**config.mk**
```make
export PLATFORM = ihp-sg13g2
export DESIGN_NAME = mem_port_arbiter_flat
export DESIGN_NICKNAME = d
export VERILOG_FILES = /design/src/rtl/mem_port_arbiter_if.sv /design/src/rtl/mem_port_arbiter.sv /design/src/flat_wrapper.sv
export SDC_FILE = /design/constraint.sdc
export NUM_CORES = 1
export LEC_CHECK = 0
export ABC_AREA = 1
export BUFFER_PORTS_ARGS = -buffer_cell sg13g2_buf_2
export CORE_ASPECT_RATIO = 0.5
export CORE_MARGIN = 20
export CORE_UTILIZATION = 45
export DETAILED_ROUTE_END_ITERATION = 12
export PLACE_DENSITY = 0.78
export SLEW_MARGIN = 20
export SYNTH_ARGS = -nofsm -noshare
export SYNTH_HDL_FRONTEND = slang
export SYNTH_SLANG_ARGS = --single-unit
export TNS_END_PERCENT = 1
```
**constraint.sdc**
```tcl
create_clock -name clk -period 0.85 [get_ports clk]
set_input_delay 0.17 -clock clk [delete_from_list [all_inputs] [get_ports clk]]
set_output_delay 0.17 -clock clk [all_outputs]
set_load 0.01 [all_outputs]
```
**src/rtl/mem_port_arbiter_if.sv**
```systemverilog
// mem_port_arbiter_if: fetch/data request ports and unified-memory port of the arbiter
interface mem_port_arbiter_if #(parameter int n = 16);
  logic         i_req;
  logic [n-1:0] i_addr;
  logic         i_gnt;
  logic [n-1:0] i_rdata;
  logic         i_valid;
  logic         d_req;
  logic         d_we;
  logic [n-1:0] d_addr;
  logic [n-1:0] d_wdata;
  logic         d_gnt;
  logic [n-1:0] d_rdata;
  logic         d_valid;
  logic         m_en;
  logic         m_we;
  logic [n-1:0] m_addr;
  logic [n-1:0] m_wdata;
  logic [n-1:0] m_rdata;
  logic         busy;
  modport slave (
    input  i_req, i_addr, d_req, d_we, d_addr, d_wdata, m_rdata,
    output i_gnt, i_rdata, i_valid, d_gnt, d_rdata, d_valid, m_en, m_we, m_addr, m_wdata, busy
  );
  modport master (
    output i_req, i_addr, d_req, d_we, d_addr, d_wdata, m_rdata,
    input  i_gnt, i_rdata, i_valid, d_gnt, d_rdata, d_valid, m_en, m_we, m_addr, m_wdata, busy
  );
endinterface

```
**src/rtl/mem_port_arbiter.sv**
```systemverilog
// mem_port_arbiter: shares one single-port memory between fetch and data ports, one transaction at a time.
// Define ARB_ROUND_ROBIN_EN to alternate on contention instead of fixed data priority.
module mem_port_arbiter #(
  parameter int n   = 16,
  parameter int LAT = 2
) (
  input logic clk,
  input logic reset,
  mem_port_arbiter_if.slave bus
);
  typedef enum logic [1:0] {IDLE, ACCESS, WAIT, DONE} state_t;
  localparam logic FETCH = 1'b0;
  localparam logic DATA  = 1'b1;
  localparam logic [3:0] cnt_init = 4'(LAT - 1);
  state_t state, state_n;
  logic [3:0] cnt, cnt_n;
  logic owner, owner_n, wr, wr_n, pick, data_first;
  logic i_gnt, i_gnt_n, d_gnt, d_gnt_n, i_valid, i_valid_n, d_valid, d_valid_n;
  logic m_en, m_en_n, m_we, m_we_n, busy;
  logic [n-1:0] m_addr, m_addr_n, m_wdata, m_wdata_n, i_rdata, i_rdata_n, d_rdata, d_rdata_n;
`ifdef ARB_ROUND_ROBIN_EN
  logic last;
  always_ff @(posedge clk or negedge reset)
    if (!reset) last <= FETCH;
    else if (state == ACCESS) last <= owner;
  assign data_first = last == FETCH;
`else
  assign data_first = 1'b1;
`endif
  // data also wins when it is the only requester
  assign pick = bus.d_req && (data_first || !bus.i_req);
  always_comb begin
    state_n   = state;
    cnt_n     = cnt;
    owner_n   = owner;
    wr_n      = wr;
    i_gnt_n   = 1'b0;
    d_gnt_n   = 1'b0;
    i_valid_n = 1'b0;
    d_valid_n = 1'b0;
    m_en_n    = 1'b0;
    m_we_n    = 1'b0;
    m_addr_n  = m_addr;
    m_wdata_n = m_wdata;
    i_rdata_n = i_rdata;
    d_rdata_n = d_rdata;
    case (state)
      IDLE: if (bus.i_req || bus.d_req) begin
        state_n   = ACCESS;
        owner_n   = pick;
        wr_n      = pick && bus.d_we;
        m_en_n    = 1'b1;
        m_we_n    = pick && bus.d_we;
        m_addr_n  = pick ? bus.d_addr : bus.i_addr;
        m_wdata_n = pick ? bus.d_wdata : m_wdata;
        i_gnt_n   = !pick;
        d_gnt_n   = pick;
      end
      ACCESS: begin
        state_n = WAIT;
        cnt_n   = cnt_init;
      end
      WAIT: if (cnt == 4'd0) begin
        state_n   = DONE;
        i_rdata_n = (owner == FETCH) ? bus.m_rdata : i_rdata;
        d_rdata_n = (owner == DATA && !wr) ? bus.m_rdata : d_rdata;
        i_valid_n = owner == FETCH;
        d_valid_n = owner == DATA;
      end else cnt_n = cnt - 4'd1;
      default: state_n = IDLE;
    endcase
  end
  always_ff @(posedge clk or negedge reset)
    if (!reset) begin
      state   <= IDLE;
      cnt     <= '0;
      owner   <= FETCH;
      wr      <= 1'b0;
      i_gnt   <= 1'b0;
      d_gnt   <= 1'b0;
      i_valid <= 1'b0;
      d_valid <= 1'b0;
      m_en    <= 1'b0;
      m_we    <= 1'b0;
      m_addr  <= '0;
      m_wdata <= '0;
      i_rdata <= '0;
      d_rdata <= '0;
      busy    <= 1'b0;
    end else begin
      state   <= state_n;
      cnt     <= cnt_n;
      owner   <= owner_n;
      wr      <= wr_n;
      i_gnt   <= i_gnt_n;
      d_gnt   <= d_gnt_n;
      i_valid <= i_valid_n;
      d_valid <= d_valid_n;
      m_en    <= m_en_n;
      m_we    <= m_we_n;
      m_addr  <= m_addr_n;
      m_wdata <= m_wdata_n;
      i_rdata <= i_rdata_n;
      d_rdata <= d_rdata_n;
      busy    <= state_n != IDLE;
    end
  assign bus.i_gnt   = i_gnt;
  assign bus.d_gnt   = d_gnt;
  assign bus.i_valid = i_valid;
  assign bus.d_valid = d_valid;
  assign bus.m_en    = m_en;
  assign bus.m_we    = m_we;
  assign bus.m_addr  = m_addr;
  assign bus.m_wdata = m_wdata;
  assign bus.i_rdata = i_rdata;
  assign bus.d_rdata = d_rdata;
  assign bus.busy    = busy;
endmodule

```
**src/flat_wrapper.sv**
```systemverilog
// flat-port wrapper written by rule: the top's interface ports become plain ports
module mem_port_arbiter_flat 
#(
  parameter int n   = 16,
  parameter int LAT = 2
)
  (clk, reset, bus_i_req, bus_i_addr, bus_d_req, bus_d_we, bus_d_addr, bus_d_wdata, bus_m_rdata, bus_i_gnt, bus_i_rdata, bus_i_valid, bus_d_gnt, bus_d_rdata, bus_d_valid, bus_m_en, bus_m_we, bus_m_addr, bus_m_wdata, bus_busy);
  mem_port_arbiter_if #(.n(n)) bus_i ();
  input logic clk;
  input logic reset;
  input wire logic [$bits(bus_i.i_req)-1:0] bus_i_req;
  input wire logic [$bits(bus_i.i_addr)-1:0] bus_i_addr;
  input wire logic [$bits(bus_i.d_req)-1:0] bus_d_req;
  input wire logic [$bits(bus_i.d_we)-1:0] bus_d_we;
  input wire logic [$bits(bus_i.d_addr)-1:0] bus_d_addr;
  input wire logic [$bits(bus_i.d_wdata)-1:0] bus_d_wdata;
  input wire logic [$bits(bus_i.m_rdata)-1:0] bus_m_rdata;
  output wire logic [$bits(bus_i.i_gnt)-1:0] bus_i_gnt;
  output wire logic [$bits(bus_i.i_rdata)-1:0] bus_i_rdata;
  output wire logic [$bits(bus_i.i_valid)-1:0] bus_i_valid;
  output wire logic [$bits(bus_i.d_gnt)-1:0] bus_d_gnt;
  output wire logic [$bits(bus_i.d_rdata)-1:0] bus_d_rdata;
  output wire logic [$bits(bus_i.d_valid)-1:0] bus_d_valid;
  output wire logic [$bits(bus_i.m_en)-1:0] bus_m_en;
  output wire logic [$bits(bus_i.m_we)-1:0] bus_m_we;
  output wire logic [$bits(bus_i.m_addr)-1:0] bus_m_addr;
  output wire logic [$bits(bus_i.m_wdata)-1:0] bus_m_wdata;
  output wire logic [$bits(bus_i.busy)-1:0] bus_busy;
  assign bus_i.i_req = bus_i_req;
  assign bus_i.i_addr = bus_i_addr;
  assign bus_i.d_req = bus_d_req;
  assign bus_i.d_we = bus_d_we;
  assign bus_i.d_addr = bus_d_addr;
  assign bus_i.d_wdata = bus_d_wdata;
  assign bus_i.m_rdata = bus_m_rdata;
  assign bus_i_gnt = bus_i.i_gnt;
  assign bus_i_rdata = bus_i.i_rdata;
  assign bus_i_valid = bus_i.i_valid;
  assign bus_d_gnt = bus_i.d_gnt;
  assign bus_d_rdata = bus_i.d_rdata;
  assign bus_d_valid = bus_i.d_valid;
  assign bus_m_en = bus_i.m_en;
  assign bus_m_we = bus_i.m_we;
  assign bus_m_addr = bus_i.m_addr;
  assign bus_m_wdata = bus_i.m_wdata;
  assign bus_busy = bus_i.busy;
  mem_port_arbiter #(.n(n), .LAT(LAT)) u_core (.clk(clk), .reset(reset), .bus(bus_i));
endmodule
```
==> results of run 1 <==
kinds of logic after synthesis:
kind of cell,share of synthesized area
DFF,0.644
xor gates and xnor gates,0.00241
and+or+nand+nor,0.164
muxes,0.0483
AOI/OAI and AO/OA,0.0851
buffers and inverters,0.0561
cells in the final DEF, fill, tap and decap left out, drive strengths merged:
cell type / netlist / layout
buf: 20 / 225
nand2b: 16 / 16
mux2: 16 / 16
a21o: 1 / 1
nor3: 1 / 1
dfrbpq: 79 / 79
a21oi: 1 / 1
nor2: 9 / 9
inv: 29 / 30
xnor2: 1 / 1
nand4: 16 / 16
nor2b: 2 / 2
o21ai: 54 / 54
nand2: 75 / 75
nand3: 2 / 2
through the flow:
step | setup TNS (ns) | power, uW | utilization | std cells
global route | -6.76 | 17200 | 0.702 | 528
global placement | -2.07 | 12200 | 0.631 | 509
finish | -2.67 | 16500 | 0.702 | 528
detailed placement | -4.04 | 12400 | 0.631 | 509
floorplan | -0.337 | 9990 | - | 322
CTS | -1.66 | 16500 | 0.696 | 527
timing repair:
item,in CTS,in global routing
gates resized for setup,12,17
pin swaps,4,7
setup endpoints to repair,69,71
setup buffers,0,1
final cells by class:
type                            count  area share
Sequential cell                    79       0.447
Clock inverter                      1    0.000629
Clock buffer                       17      0.0865
Multi-Input combinational cell    194       0.216
Timing Repair Buffer              208       0.231
Inverter                           29      0.0182
registers in the layout, indices dropped and copies added (netlist names), 2 cells and up:
signal	cells
u_core.bus.m_addr	16
u_core.bus.d_rdata	16
u_core.cnt	4
u_core.bus.m_wdata	16
u_core.state	2
u_core.bus.i_rdata	16
power by group:
group / internal (uW) / switching (uW)
Sequential: 7490 / 598
Combinational: 2210 / 2230
Clock: 2810 / 1140
final timing paths:
check | startpoint | cells after the start | to | slack, ns
worst max register to register | u_core.cnt[1] | 7 | u_core.bus.d_rdata[3] | -0.11
worst max-delay path | u_core.cnt[1] | 7 | u_core.bus.d_rdata[3] | -0.11
worst min-delay path | bus_d_we | 2 | u_core.bus.m_we | 0.05
worst min register to register | u_core.bus.m_addr[4] | 2 | u_core.bus.m_addr[4] | 0.28
max in group asynchronous | reset | 3 | u_core.bus.m_wdata[11] | 0.41
min in group asynchronous | reset | 1 | u_core.bus.m_wdata[4] | 0.15
worst max-delay path: cells and delay by family (launching register included):
| kind | cells | cell delay [ns] |
|---|---|---|
| buffers and inverters | 1 | 0.15 |
| flip-flops | 1 | 0.18 |
| AND/OR/NAND/NOR | 6 | 0.53 |
routing by layer:
layer	track usage	vias up
Metal3	0.105	25
Metal1	-	1528
Metal5	0	-
Metal2	0.201	1208
Metal4	0	0
==> results_tabular.tex, run 1 <==
\begin{tabular}{lr}
\hline
Metric & Value \\
\hline
\multicolumn{2}{l}{\textbf{Run status}} \\
Status & complete, but fails checks \\
Failing checks & fanout limit, setup timing \\
\multicolumn{2}{l}{\textbf{Placed design}} \\
Gp weighted congestion & about 0.57 \\
HPWL after detailed placement & 11.1 mm \\
DP Area & 7780 um2 \\
Worst slack at placement & -0.0978 ns \\
Count of input and output buffers & approximately 140 \\
\multicolumn{2}{l}{\textbf{Timing}} \\
Pins over their fanout limit & 1 \\
Total count of max-transition violations in the final report & 0 \\
Clock tree skew after final layout & between 0.01 and 0.015 ns \\
Peak clock frequency supported by timing & around 1.0 GHz \\
Max transition margin & 0.916 \\
Hold slack & 0.0482 ns \\
Slew at the pin closest to its max-slew limit & 0.210 ns \\
Setup-failing EPs final & 58 \\
Unrepaired setup endpoints after global routing & yes \\
Post-route clock period utilization & 1.13 \\
Final setup slack of the worst path & -0.113 ns \\
Final worst path period need & a little under 1 ns \\
Fin. Hold Viols & 0 \\
\multicolumn{2}{l}{\textbf{Global route}} \\
Congestion Overflow GR & 0 \\
Global-route wire length before repair & $\sim$20 mm \\
Antenna violations before repair & 0 \\
Total Routing Usage GR & 0.0730 \\
Maximum number of pins on one net before global-route repair & 17 \\
Vias in the first global route & 2890 \\
\multicolumn{2}{l}{\textbf{Worst setup path}} \\
Startpoint Class & register \\
Endpoint required time on the critical path & 1.03 ns \\
Data arrival time of the critical path & 1.14 ns \\
Setup Crit Path Kind & register to register \\
Worst Path Max Fanout & 6 \\
CP max stage cell & nand3\_1 \\
Critical Path Most Common Cell & nand2\_2 \\
Crit path largest cell delay & 0.20 ns \\
Crit. End Element & register \\
Worst path cell trace & nor2\_2 -> nand2\_2 -> nor2\_2 -> nand3\_1 -> buf\_4 -> nand2\_2 -> nand2\_2 \\
\multicolumn{2}{l}{\textbf{Finish}} \\
Antenna fix cells & 0 \\
Filler Cells Inserted & between 500 and 600 \\
Post-route cell area & 8660 um2 \\
Area growth syn-to-layout & 44.0\% \\
NumNets Final & about 600 \\
Register area & 3870 um2 \\
Fraction of final layout cells sized beyond drive strength 1 & 0.402 \\
Footprint of the multi-input gates & 1870 um2 \\
\multicolumn{2}{l}{\textbf{Min path}} \\
Min-Delay Path Class & input pin to register \\
\multicolumn{2}{l}{\textbf{Synthesis}} \\
Top area cells in the synthesized netlist & dfrbpq\_1, nand2\_1, o21ai\_1, mux2\_1, nand4\_1 \\
Most frequent cell after synthesis & dfrbpq\_1 \\
Fraction of the yosys area taken by sequential cells & 0.644 \\
Synth warn & 1 \\
Primary flip-flop cell chosen by synthesis mapping & dfrbpq\_1 \\
Commonest cells post-synth & dfrbpq\_1, nand2\_1, o21ai\_1, inv\_1 \\
Area share of the largest cell type after synthesis & 0.644 \\
Post-Syn Area & 6010 um2 \\
Post-Synthesis Mean Instance Area & 18.7 um2 \\
Gate count of the mapped netlist & approximately 320 \\
Mapped Nets & 391 \\
Yosys top cell by area & dfrbpq\_1 \\
Distinct cells, synth & 19 \\
Number of register bits inferred by synthesis & between 70 and 80 \\
\multicolumn{2}{l}{\textbf{Clocking}} \\
Root buffer cell & buf\_8 \\
Clock insertion delay at the later pin of the skew report & 0.30 ns \\
CTS HTree Levels & 4 \\
Hold-fix buffers at CTS & 0 \\
Number of buffers created by CTS & 17 \\
CTS tree & built \\
Clock Pin Slew Worst Setup and Hold Paths & about 0.030 ns \\
Maximum count of clock buffers along a single path & 2 \\
Clock tree sinks & around 80 \\
\multicolumn{2}{l}{\textbf{Floorplanning}} \\
Height of the die & 122 um \\
Area of the die & 24800 um2 \\
Starting Density & 0.487 \\
Placement Rows & 20 \\
Die width & 203 um \\
Floorplan Core Area & 12300 um2 \\
Tap cells & 0 \\
Number of top-level pins & 140 \\
\multicolumn{2}{l}{\textbf{Drt}} \\
Initial DRT Pass Iterations & 4 \\
Post-route DRC & 0 \\
Wire length reported by the detailed router & 13.7 mm \\
Average wire length per cell after detail routing & around 26 um \\
WL Metal4 & 116 um \\
Routed vias/inst & between 5 and 6 \\
Metal2 wire length & 8.30 mm \\
Total vias in the final route & 2761 \\
Residual antenna-violating net count after detailed routing & 0 \\
Sum of Metal3 wire segment lengths after detailed routing & 5.33 mm \\
Highest metal layer with signal wires & Metal4 \\
Initial detailed-routing violation count & 90 \\
\multicolumn{2}{l}{\textbf{Job}} \\
Count of max-cap constraint violations & 0 \\
\multicolumn{2}{l}{\textbf{Power and ir drop}} \\
Max IR drop VDD & between 0.02 and 0.03 V \\
Leakage power & 0.306 uW \\
Power density relative to cell area & 1900 nW/um2 \\
\hline
\end{tabular}
No activity file was read; power rests on OpenSTA's default activity.
==> inputs of run 2 (changes only) <==
--- a/config.mk
+++ b/config.mk
@@ -6,12 +6,14 @@
 export NUM_CORES = 1
 export LEC_CHECK = 0
 export ABC_AREA = 1
+export ABC_CLOCK_PERIOD_IN_PS = 850
 export BUFFER_PORTS_ARGS = -buffer_cell sg13g2_buf_2
 export CORE_ASPECT_RATIO = 0.5
 export CORE_MARGIN = 20
 export CORE_UTILIZATION = 45
 export DETAILED_ROUTE_END_ITERATION = 12
 export PLACE_DENSITY = 0.78
+export SETUP_SLACK_MARGIN = 0.1
 export SLEW_MARGIN = 20
 export SYNTH_ARGS = -nofsm -noshare
 export SYNTH_HDL_FRONTEND = slang
==> results_tabular.tex, run 2 (synthesized netlist as in run 1, its figures left out) <==
\begin{tabular}{lr}
\hline
Metric & Value \\
\hline
\multicolumn{2}{l}{\textbf{Finish}} \\
NumNets Final & 608 (+1.7\%) \\
Fraction of final layout cells sized beyond drive strength 1 & 0.464 (+0.0623) \\
Area growth syn-to-layout & 56.4\% \\
Most frequent cells in the layout & buf\_2, nand2\_1, o21ai\_1 \\
Most common library cell in the layout ignoring fill and taps & buf\_2 \\
Number of non-filler instances in the completed layout & 552 (+4.5\%) \\
Antenna fix cells & 0 (unchanged) \\
\multicolumn{2}{l}{\textbf{Placed design}} \\
HPWL after detailed placement & 11.1 mm (about the same) \\
Gp weighted congestion & 0.582 (+1.5\%) \\
Worst slack at placement & -0.101 ns (-0.00291 ns) \\
Count of input and output buffers & 139 (unchanged) \\
Total placed cells including tap cells & 516 (+1.4\%) \\
\multicolumn{2}{l}{\textbf{Drt}} \\
Routed vias/inst & 5.41 (+3.5\%) \\
Average wire length per cell after detail routing & 27.4 um (+5.1\%) \\
Initial detailed-routing violation count & 152 (+69\%) \\
Wire length reported by the detailed router & 15.1 mm (+9.9\%) \\
Residual antenna-violating net count after detailed routing & 0 (unchanged) \\
Post-route DRC & 0 (unchanged) \\
Initial DRT Pass Iterations & 4 (unchanged) \\
Total vias in the final route & 2988 (+8.2\%) \\
\multicolumn{2}{l}{\textbf{Floorplanning}} \\
Number of top-level pins & 140 (unchanged) \\
Die width & 203 um (unchanged) \\
Height of the die & 122 um (unchanged) \\
Placement Rows & 20 (unchanged) \\
Floorplan Core Area & 12300 um2 (unchanged) \\
Tap cells & 0 (unchanged) \\
Area of the die & 24800 um2 (unchanged) \\
Starting Density & 0.487 (unchanged) \\
\multicolumn{2}{l}{\textbf{Worst setup path}} \\
Beginning of the worst register-to-register path & u\_core.state[0] \\
Capture instance of the worst register-to-register path & u\_core.bus.d\_rdata[13] \\
Worst Path Max Fanout & 8 (+2) \\
Crit path largest cell delay & 0.19 ns (about the same) \\
Total buffers and inverters traversed by the critical path & 3 (+2) \\
Startpoint Class & register \\
Worst path cell trace & inv\_2 -> nand3\_1 -> nor2\_2 -> buf\_1 -> buf\_8 -> nand4\_1 -> nand2\_1 \\
Worst reg2reg path depth & 7 (unchanged) \\
Reg-to-reg slack, setup & -0.18 ns (-0.06 ns) \\
CP max stage cell & dfrbpq\_2 \\
Data arrival time of the critical path & 1.20 ns (+0.06 ns) \\
Crit. End Element & register \\
Setup Crit Path Kind & register to register \\
Endpoint required time on the critical path & 1.02 ns (about the same) \\
Crit path max-delay family & simple AND/OR/NAND/NOR gates \\
\multicolumn{2}{l}{\textbf{Global route}} \\
Congestion Overflow GR & 0 (unchanged) \\
Metal3 demand-to-capacity share in global routing & 0.110 (+0.00495) \\
Global Route Metal4 Usage & 0.00188 (+0.00188) \\
Global-route wire length before repair & 21.4 mm (+7.2\%) \\
Maximum number of pins on one net before global-route repair & 17 (unchanged) \\
Metal2 Resource Use GR & 0.214 (+0.0124) \\
Total Routing Usage GR & 0.0774 (+0.00446) \\
Highest-utilization routing layer at the global route stage & Metal2 \\
Vias in the first global route & 3155 (+9.2\%) \\
Antenna violations before repair & 0 (unchanged) \\
\multicolumn{2}{l}{\textbf{Min path}} \\
Min-Delay Path Class & input pin to register \\
Worst hold path depth & 2 (unchanged) \\
HP Start & bus\_d\_we \\
Endpoint of the worst hold path & u\_core.bus.m\_we \\
\multicolumn{2}{l}{\textbf{Clocking}} \\
Hold-fix buffers at CTS & 0 (unchanged) \\
Maximum count of clock buffers along a single path & 2 (unchanged) \\
CTS HTree Levels & 4 (unchanged) \\
Root buffer cell & buf\_8 \\
CTS tree & built \\
Clock tree sinks & 79 (unchanged) \\
Clock insertion delay at the later pin of the skew report & 0.29 ns (about the same) \\
Clock Pin Slew Worst Setup and Hold Paths & 0.03 ns (about the same) \\
Number of buffers created by CTS & 17 (unchanged) \\
\multicolumn{2}{l}{\textbf{Run status}} \\
Failing checks & fanout limit, setup timing \\
Status & complete, but fails checks \\
\multicolumn{2}{l}{\textbf{Timing}} \\
Clock tree skew after final layout & 0.00405 ns (-0.00890 ns) \\
Final worst path period need & 1.03 ns (+0.0623 ns) \\
Final setup slack of the worst path & -0.175 ns (-0.0623 ns) \\
Peak clock frequency supported by timing & 0.975 GHz (-6.1\%) \\
Post-route clock period utilization & 1.21 (+0.0733) \\
Max transition margin & 0.932 (+0.0156) \\
Pins over their fanout limit & 1 (unchanged) \\
Fin. Hold Viols & 0 (unchanged) \\
Setup-failing EPs final & 66 (+14\%) \\
Slew at the pin closest to its max-slew limit & 0.171 ns (-0.0390 ns) \\
Total count of max-transition violations in the final report & 0 (unchanged) \\
Unrepaired setup endpoints after global routing & yes \\
Total Negative Setup Slacks & -5.46 ns (-2.80 ns) \\
\multicolumn{2}{l}{\textbf{Power and ir drop}} \\
Leakage power & 0.288 uW (-6.1\%) \\
Power density relative to cell area & 1920 nW/um2 (+1.0\%) \\
Max IR drop VDD & 0.0420 V (+63\%) \\
\multicolumn{2}{l}{\textbf{Job}} \\
Count of max-cap constraint violations & 0 (unchanged) \\
\hline
\end{tabular}
## run 2: cell count changes in the layout (fill, tap and decap cells not counted), moves of 6 or more
cell and delta:
dfrbpq_1 -38, dfrbpq_2 +38, buf_8 +28, buf_2 -22, nand2_1 +11, nand2_2 -11
buf_1 +10, buf_4 +6
## run 2: worst reg2reg max path, stage by stage, from the launching register on
cell and delay (ns):
dfrbpq_2 0.19, inv_2 0.04, nand3_1 0.12, nor2_2 0.15, buf_1 0.14, buf_8 0.10
nand4_1 0.12, nand2_1 0.06
## run 2: worst max path at each step
stage | start | endpoint | slack [ns] | depth (start not counted)
floorplan | u_core.cnt[1] | u_core.bus.d_rdata[10] | -0.008 | 8
global placement | u_core.state[1] | u_core.bus.m_wdata[3] | -0.07 | 6
detailed placement | u_core.state[1] | u_core.bus.m_wdata[3] | -0.10 | 6
CTS | u_core.state[0] | u_core.bus.d_rdata[14] | -0.10 | 7
global route | u_core.state[0] | u_core.bus.i_rdata[9] | -0.23 | 6
finish | u_core.state[0] | u_core.bus.d_rdata[13] | -0.18 | 7
## run 2: cell type report
| type | instances | area, um2 |
|---|---|---|
| clock buffers | 31 | 851 |
| clock inverters | 1 | 5.44 |
| fillers | 478 | 2930 |
| inverters | 29 | 161 |
| multi-input cells | 194 | 1840 |
| flip-flops and latches | 79 | 3940 |
| repair buffers | 218 | 2610 |
## run 2: per-layer routing
metal,part of all wire,wire [um],up-vias
Metal5,0,0,-
Metal3,0.37,5660,68
Metal1,-,-,1562
Metal4,0.033,501,0
Metal2,0.59,8940,1358
## run 2: where the power goes
part | internal (uW) | switching [uW]
clock | 3000 | 1240
sequential | 7660 | 750
combinational | 3100 | 2330
total | 13800 | 4320
## run 2: through the flow
stage	instance area [um2]	hold WS [ns]	utilization	power [uW]
3_5_place_dp	7970	0.280	0.646	12500
4_1_cts	8900	0.0378	0.721	17000
5_1_grt	9410	0.0389	0.762	18800
2_1_floorplan	6030	0.256	-	10000
3_3_place_gp	7970	0.276	0.646	12300
6_report	9410	0.0413	0.762	18100
## run 2: what timing repair did
action | 4_1_cts | 5_1_grt
pin swaps | 9 | 6
resized for setup | 23 | 64
cloned | 0 | 0
setup endpoints to repair | 126 | 145
setup buffers | 0 | 4
==> inputs of run 3 (changes only) <==
--- a/config.mk
+++ b/config.mk
@@ -10,9 +10,9 @@
 export BUFFER_PORTS_ARGS = -buffer_cell sg13g2_buf_2
 export CORE_ASPECT_RATIO = 0.5
 export CORE_MARGIN = 20
-export CORE_UTILIZATION = 45
+export CORE_UTILIZATION = 40
 export DETAILED_ROUTE_END_ITERATION = 12
-export PLACE_DENSITY = 0.78
+export PLACE_DENSITY = 0.71
 export SETUP_SLACK_MARGIN = 0.1
 export SLEW_MARGIN = 20
 export SYNTH_ARGS = -nofsm -noshare
==> results_tabular.tex, run 3 (synthesized netlist as in run 1, its figures left out) <==
\begin{tabular}{lr}
\hline
Metric & Value \\
\hline
\multicolumn{2}{l}{\textbf{Power and ir drop}} \\
Pwr Total & 18100 uW (-0.16\%) \\
Cell Int Power & 13800 uW (+0.36\%) \\
Combinational share of power & 0.308 (+0.007) \\
Power dissipated by switching net loads & 4240 uW (-1.8\%) \\
Clock share of power & 0.234 (about the same) \\
Switching part of the total power & 0.235 (-0.00398) \\
Leakage power & 0.402 uW (+40\%) \\
Power density relative to cell area & 1890 nW/um2 (-1.5\%) \\
Sequential fraction of design power & 0.458 (-0.007) \\
Max IR drop VDD & 0.0230 V (-45\%) \\
\multicolumn{2}{l}{\textbf{Timing}} \\
Setup-failing EPs final & 48 (-27\%) \\
Peak clock frequency supported by timing & 1.01 GHz (+3.7\%) \\
Final setup slack of the worst path & -0.139 ns (+0.0365 ns) \\
Slew at the pin closest to its max-slew limit & 0.172 ns (+0.000183 ns) \\
Clock tree skew after final layout & 0.0134 ns (+0.00934 ns) \\
Pins over their fanout limit & 1 (unchanged) \\
Final worst path period need & 0.989 ns (-0.0365 ns) \\
Max transition margin & 0.932 (about the same) \\
Post-route clock period utilization & 1.16 (-0.0430) \\
Fin. Hold Viols & 0 (unchanged) \\
Hold slack & 0.0364 ns (-0.00486 ns) \\
Unrepaired setup endpoints after global routing & yes \\
Total count of max-transition violations in the final report & 0 (unchanged) \\
\multicolumn{2}{l}{\textbf{Global route}} \\
Vias in the first global route & 3136 (-0.60\%) \\
Maximum number of pins on one net before global-route repair & 17 (unchanged) \\
Total Routing Usage GR & 0.0682 (-0.00922) \\
Antenna violations before repair & 0 (unchanged) \\
Congestion Overflow GR & 0 (unchanged) \\
Global-route wire length before repair & 20.6 mm (-3.5\%) \\
\multicolumn{2}{l}{\textbf{Run status}} \\
Status & complete, but fails checks \\
Failing checks & fanout limit, setup timing \\
\multicolumn{2}{l}{\textbf{Clocking}} \\
Clock tree sinks & 79 (unchanged) \\
Number of buffers created by CTS & 17 (unchanged) \\
Clock insertion delay at the later pin of the skew report & 0.30 ns (about the same) \\
Root buffer cell & buf\_8 \\
Clock Pin Slew Worst Setup and Hold Paths & 0.03 ns (about the same) \\
Hold-fix buffers at CTS & 0 (unchanged) \\
Maximum count of clock buffers along a single path & 2 (unchanged) \\
CTS tree & built \\
CTS HTree Levels & 4 (unchanged) \\
\multicolumn{2}{l}{\textbf{Worst setup path}} \\
Worst setup path start & u\_core.state[0] \\
Startpoint Class & register \\
Endpoint required time on the critical path & 1.02 ns (about the same) \\
Beginning of the worst register-to-register path & u\_core.state[0] \\
Setup Crit Path Kind & register to register \\
Worst Path Max Fanout & 8 (unchanged) \\
Data arrival time of the critical path & 1.16 ns (-0.04 ns) \\
Worst reg2reg path depth & 8 (+1) \\
Crit. End Element & register \\
\multicolumn{2}{l}{\textbf{Floorplanning}} \\
Number of top-level pins & 140 (unchanged) \\
Starting Density & 0.418 (-0.0689) \\
Die width & 213 um (+4.9\%) \\
Height of the die & 127 um (+4.1\%) \\
Area of the die & 27000 um2 (+9.1\%) \\
Tap cells & 0 (unchanged) \\
Placement Rows & 22 (+10\%) \\
Floorplan Core Area & 14400 um2 (+16\%) \\
\multicolumn{2}{l}{\textbf{Min path}} \\
HP Start & bus\_i\_req \\
Worst hold path depth & 3 (+1) \\
Min-Delay Path Class & input pin to register \\
\multicolumn{2}{l}{\textbf{Finish}} \\
Most frequent cells in the layout & buf\_2, nand2\_1, o21ai\_1 \\
Most common library cell in the layout ignoring fill and taps & buf\_2 \\
Area growth syn-to-layout & 58.5\% \\
Antenna fix cells & 0 (unchanged) \\
Post-route cell area & 9530 um2 (+1.3\%) \\
Fraction of final layout cells sized beyond drive strength 1 & 0.472 (+0.00840) \\
NumNets Final & 613 (+0.82\%) \\
\multicolumn{2}{l}{\textbf{Placed design}} \\
HPWL after detailed placement & 10.7 mm (-3.1\%) \\
Count of input and output buffers & 139 (unchanged) \\
DP Area & 7960 um2 (-0.16\%) \\
Gp weighted congestion & 0.549 (-5.7\%) \\
\multicolumn{2}{l}{\textbf{Drt}} \\
Post-route DRC & 0 (unchanged) \\
Residual antenna-violating net count after detailed routing & 0 (unchanged) \\
Average wire length per cell after detail routing & 24.8 um (-9.3\%) \\
Metal2 wire length & 8.02 mm (-10\%) \\
Routed vias/inst & 5.20 (-3.9\%) \\
Total vias in the final route & 2896 (-3.1\%) \\
WL Metal4 & 211 um (-58\%) \\
Initial detailed-routing violation count & 86 (-43\%) \\
Initial DRT Pass Iterations & 4 (unchanged) \\
Sum of Metal3 wire segment lengths after detailed routing & 5.60 mm (-1.2\%) \\
Wire length reported by the detailed router & 13.8 mm (-8.4\%) \\
\multicolumn{2}{l}{\textbf{Job}} \\
Count of max-cap constraint violations & 0 (unchanged) \\
\hline
\end{tabular}
-- run 3: cell types whose count changed in the layout (fill, tap and decap cells not counted), sizes merged --
cell,change
buf,+5
-- run 3: metal layers --
layer | vias to the layer above | part of all wire | global-route usage
Metal3 | 41 | 0.40 | 0.104
Metal4 | 0 | 0.015 | 0.00101
Metal2 | 1275 | 0.58 | 0.177
Metal1 | 1580 | - | -
Metal5 | - | 0 | 0
-- run 3: power groups by stage --
| stage | Clock, uW | Combinational, uW | Sequential (uW) |
|---|---|---|---|
| floorplan | 0 | 1690 | 8310 |
| global placement | 0 | 4310 | 8050 |
| detailed placement | 0 | 4390 | 8080 |
| CTS | 4300 | 5000 | 8120 |
| global route | 4430 | 6050 | 8420 |
| finish | 4230 | 5550 | 8270 |
-- run 3: critical path, cell delays in order, from the launching register on --
cell,delay [ns]
dfrbpq_2,0.18
inv_2,0.04
nand3_1,0.11
nor2_2,0.13
buf_2,0.11
buf_8,0.08
buf_8,0.07
nand4_1,0.09
nand2_1,0.07
-- run 3: timing repair --
item                                   4_1_cts  5_1_grt
setup buffers                               11        5
endpoints found under the hold margin        0        0
setup endpoints to repair                  118      143
pin swaps                                   20       12
gates resized for setup                     42       55
-- run 3: path summary, 6_finish.rpt --
path | to | slack, ns
setup / recovery | u_core.bus.d_rdata[2] | -0.14
hold / removal | u_core.bus.i_gnt | 0.04
setup reg to reg | u_core.bus.d_rdata[2] | -0.14
hold reg to reg | u_core.bus.d_rdata[7] | 0.28
max in group asynchronous | u_core.bus.i_valid | 0.46
min in group asynchronous | u_core.bus.i_rdata[15] | 0.11
-- run 3: layout make-up --
class,instances,area (um2)
flip-flops and latches,79,3930
clock inverters,1,5.44
multi-input cells,194,1880
clock buffers,31,851
fillers,668,4840
repair buffers,223,2690
inverters,29,167
-- run 3: through the flow --
stage | setup TNS (ns) | utilization | instances | setup slack [ns]
after global routing | -6.53 | 0.663 | 557 | -0.196
after CTS | -2.15 | 0.638 | 552 | -0.0759
final | -3.20 | 0.663 | 557 | -0.139
after floorplan | -0.0771 | - | 322 | -0.00771
after detailed placement | -4.62 | 0.554 | 509 | -0.132
after global placement | -3.65 | 0.554 | 508 | -0.128
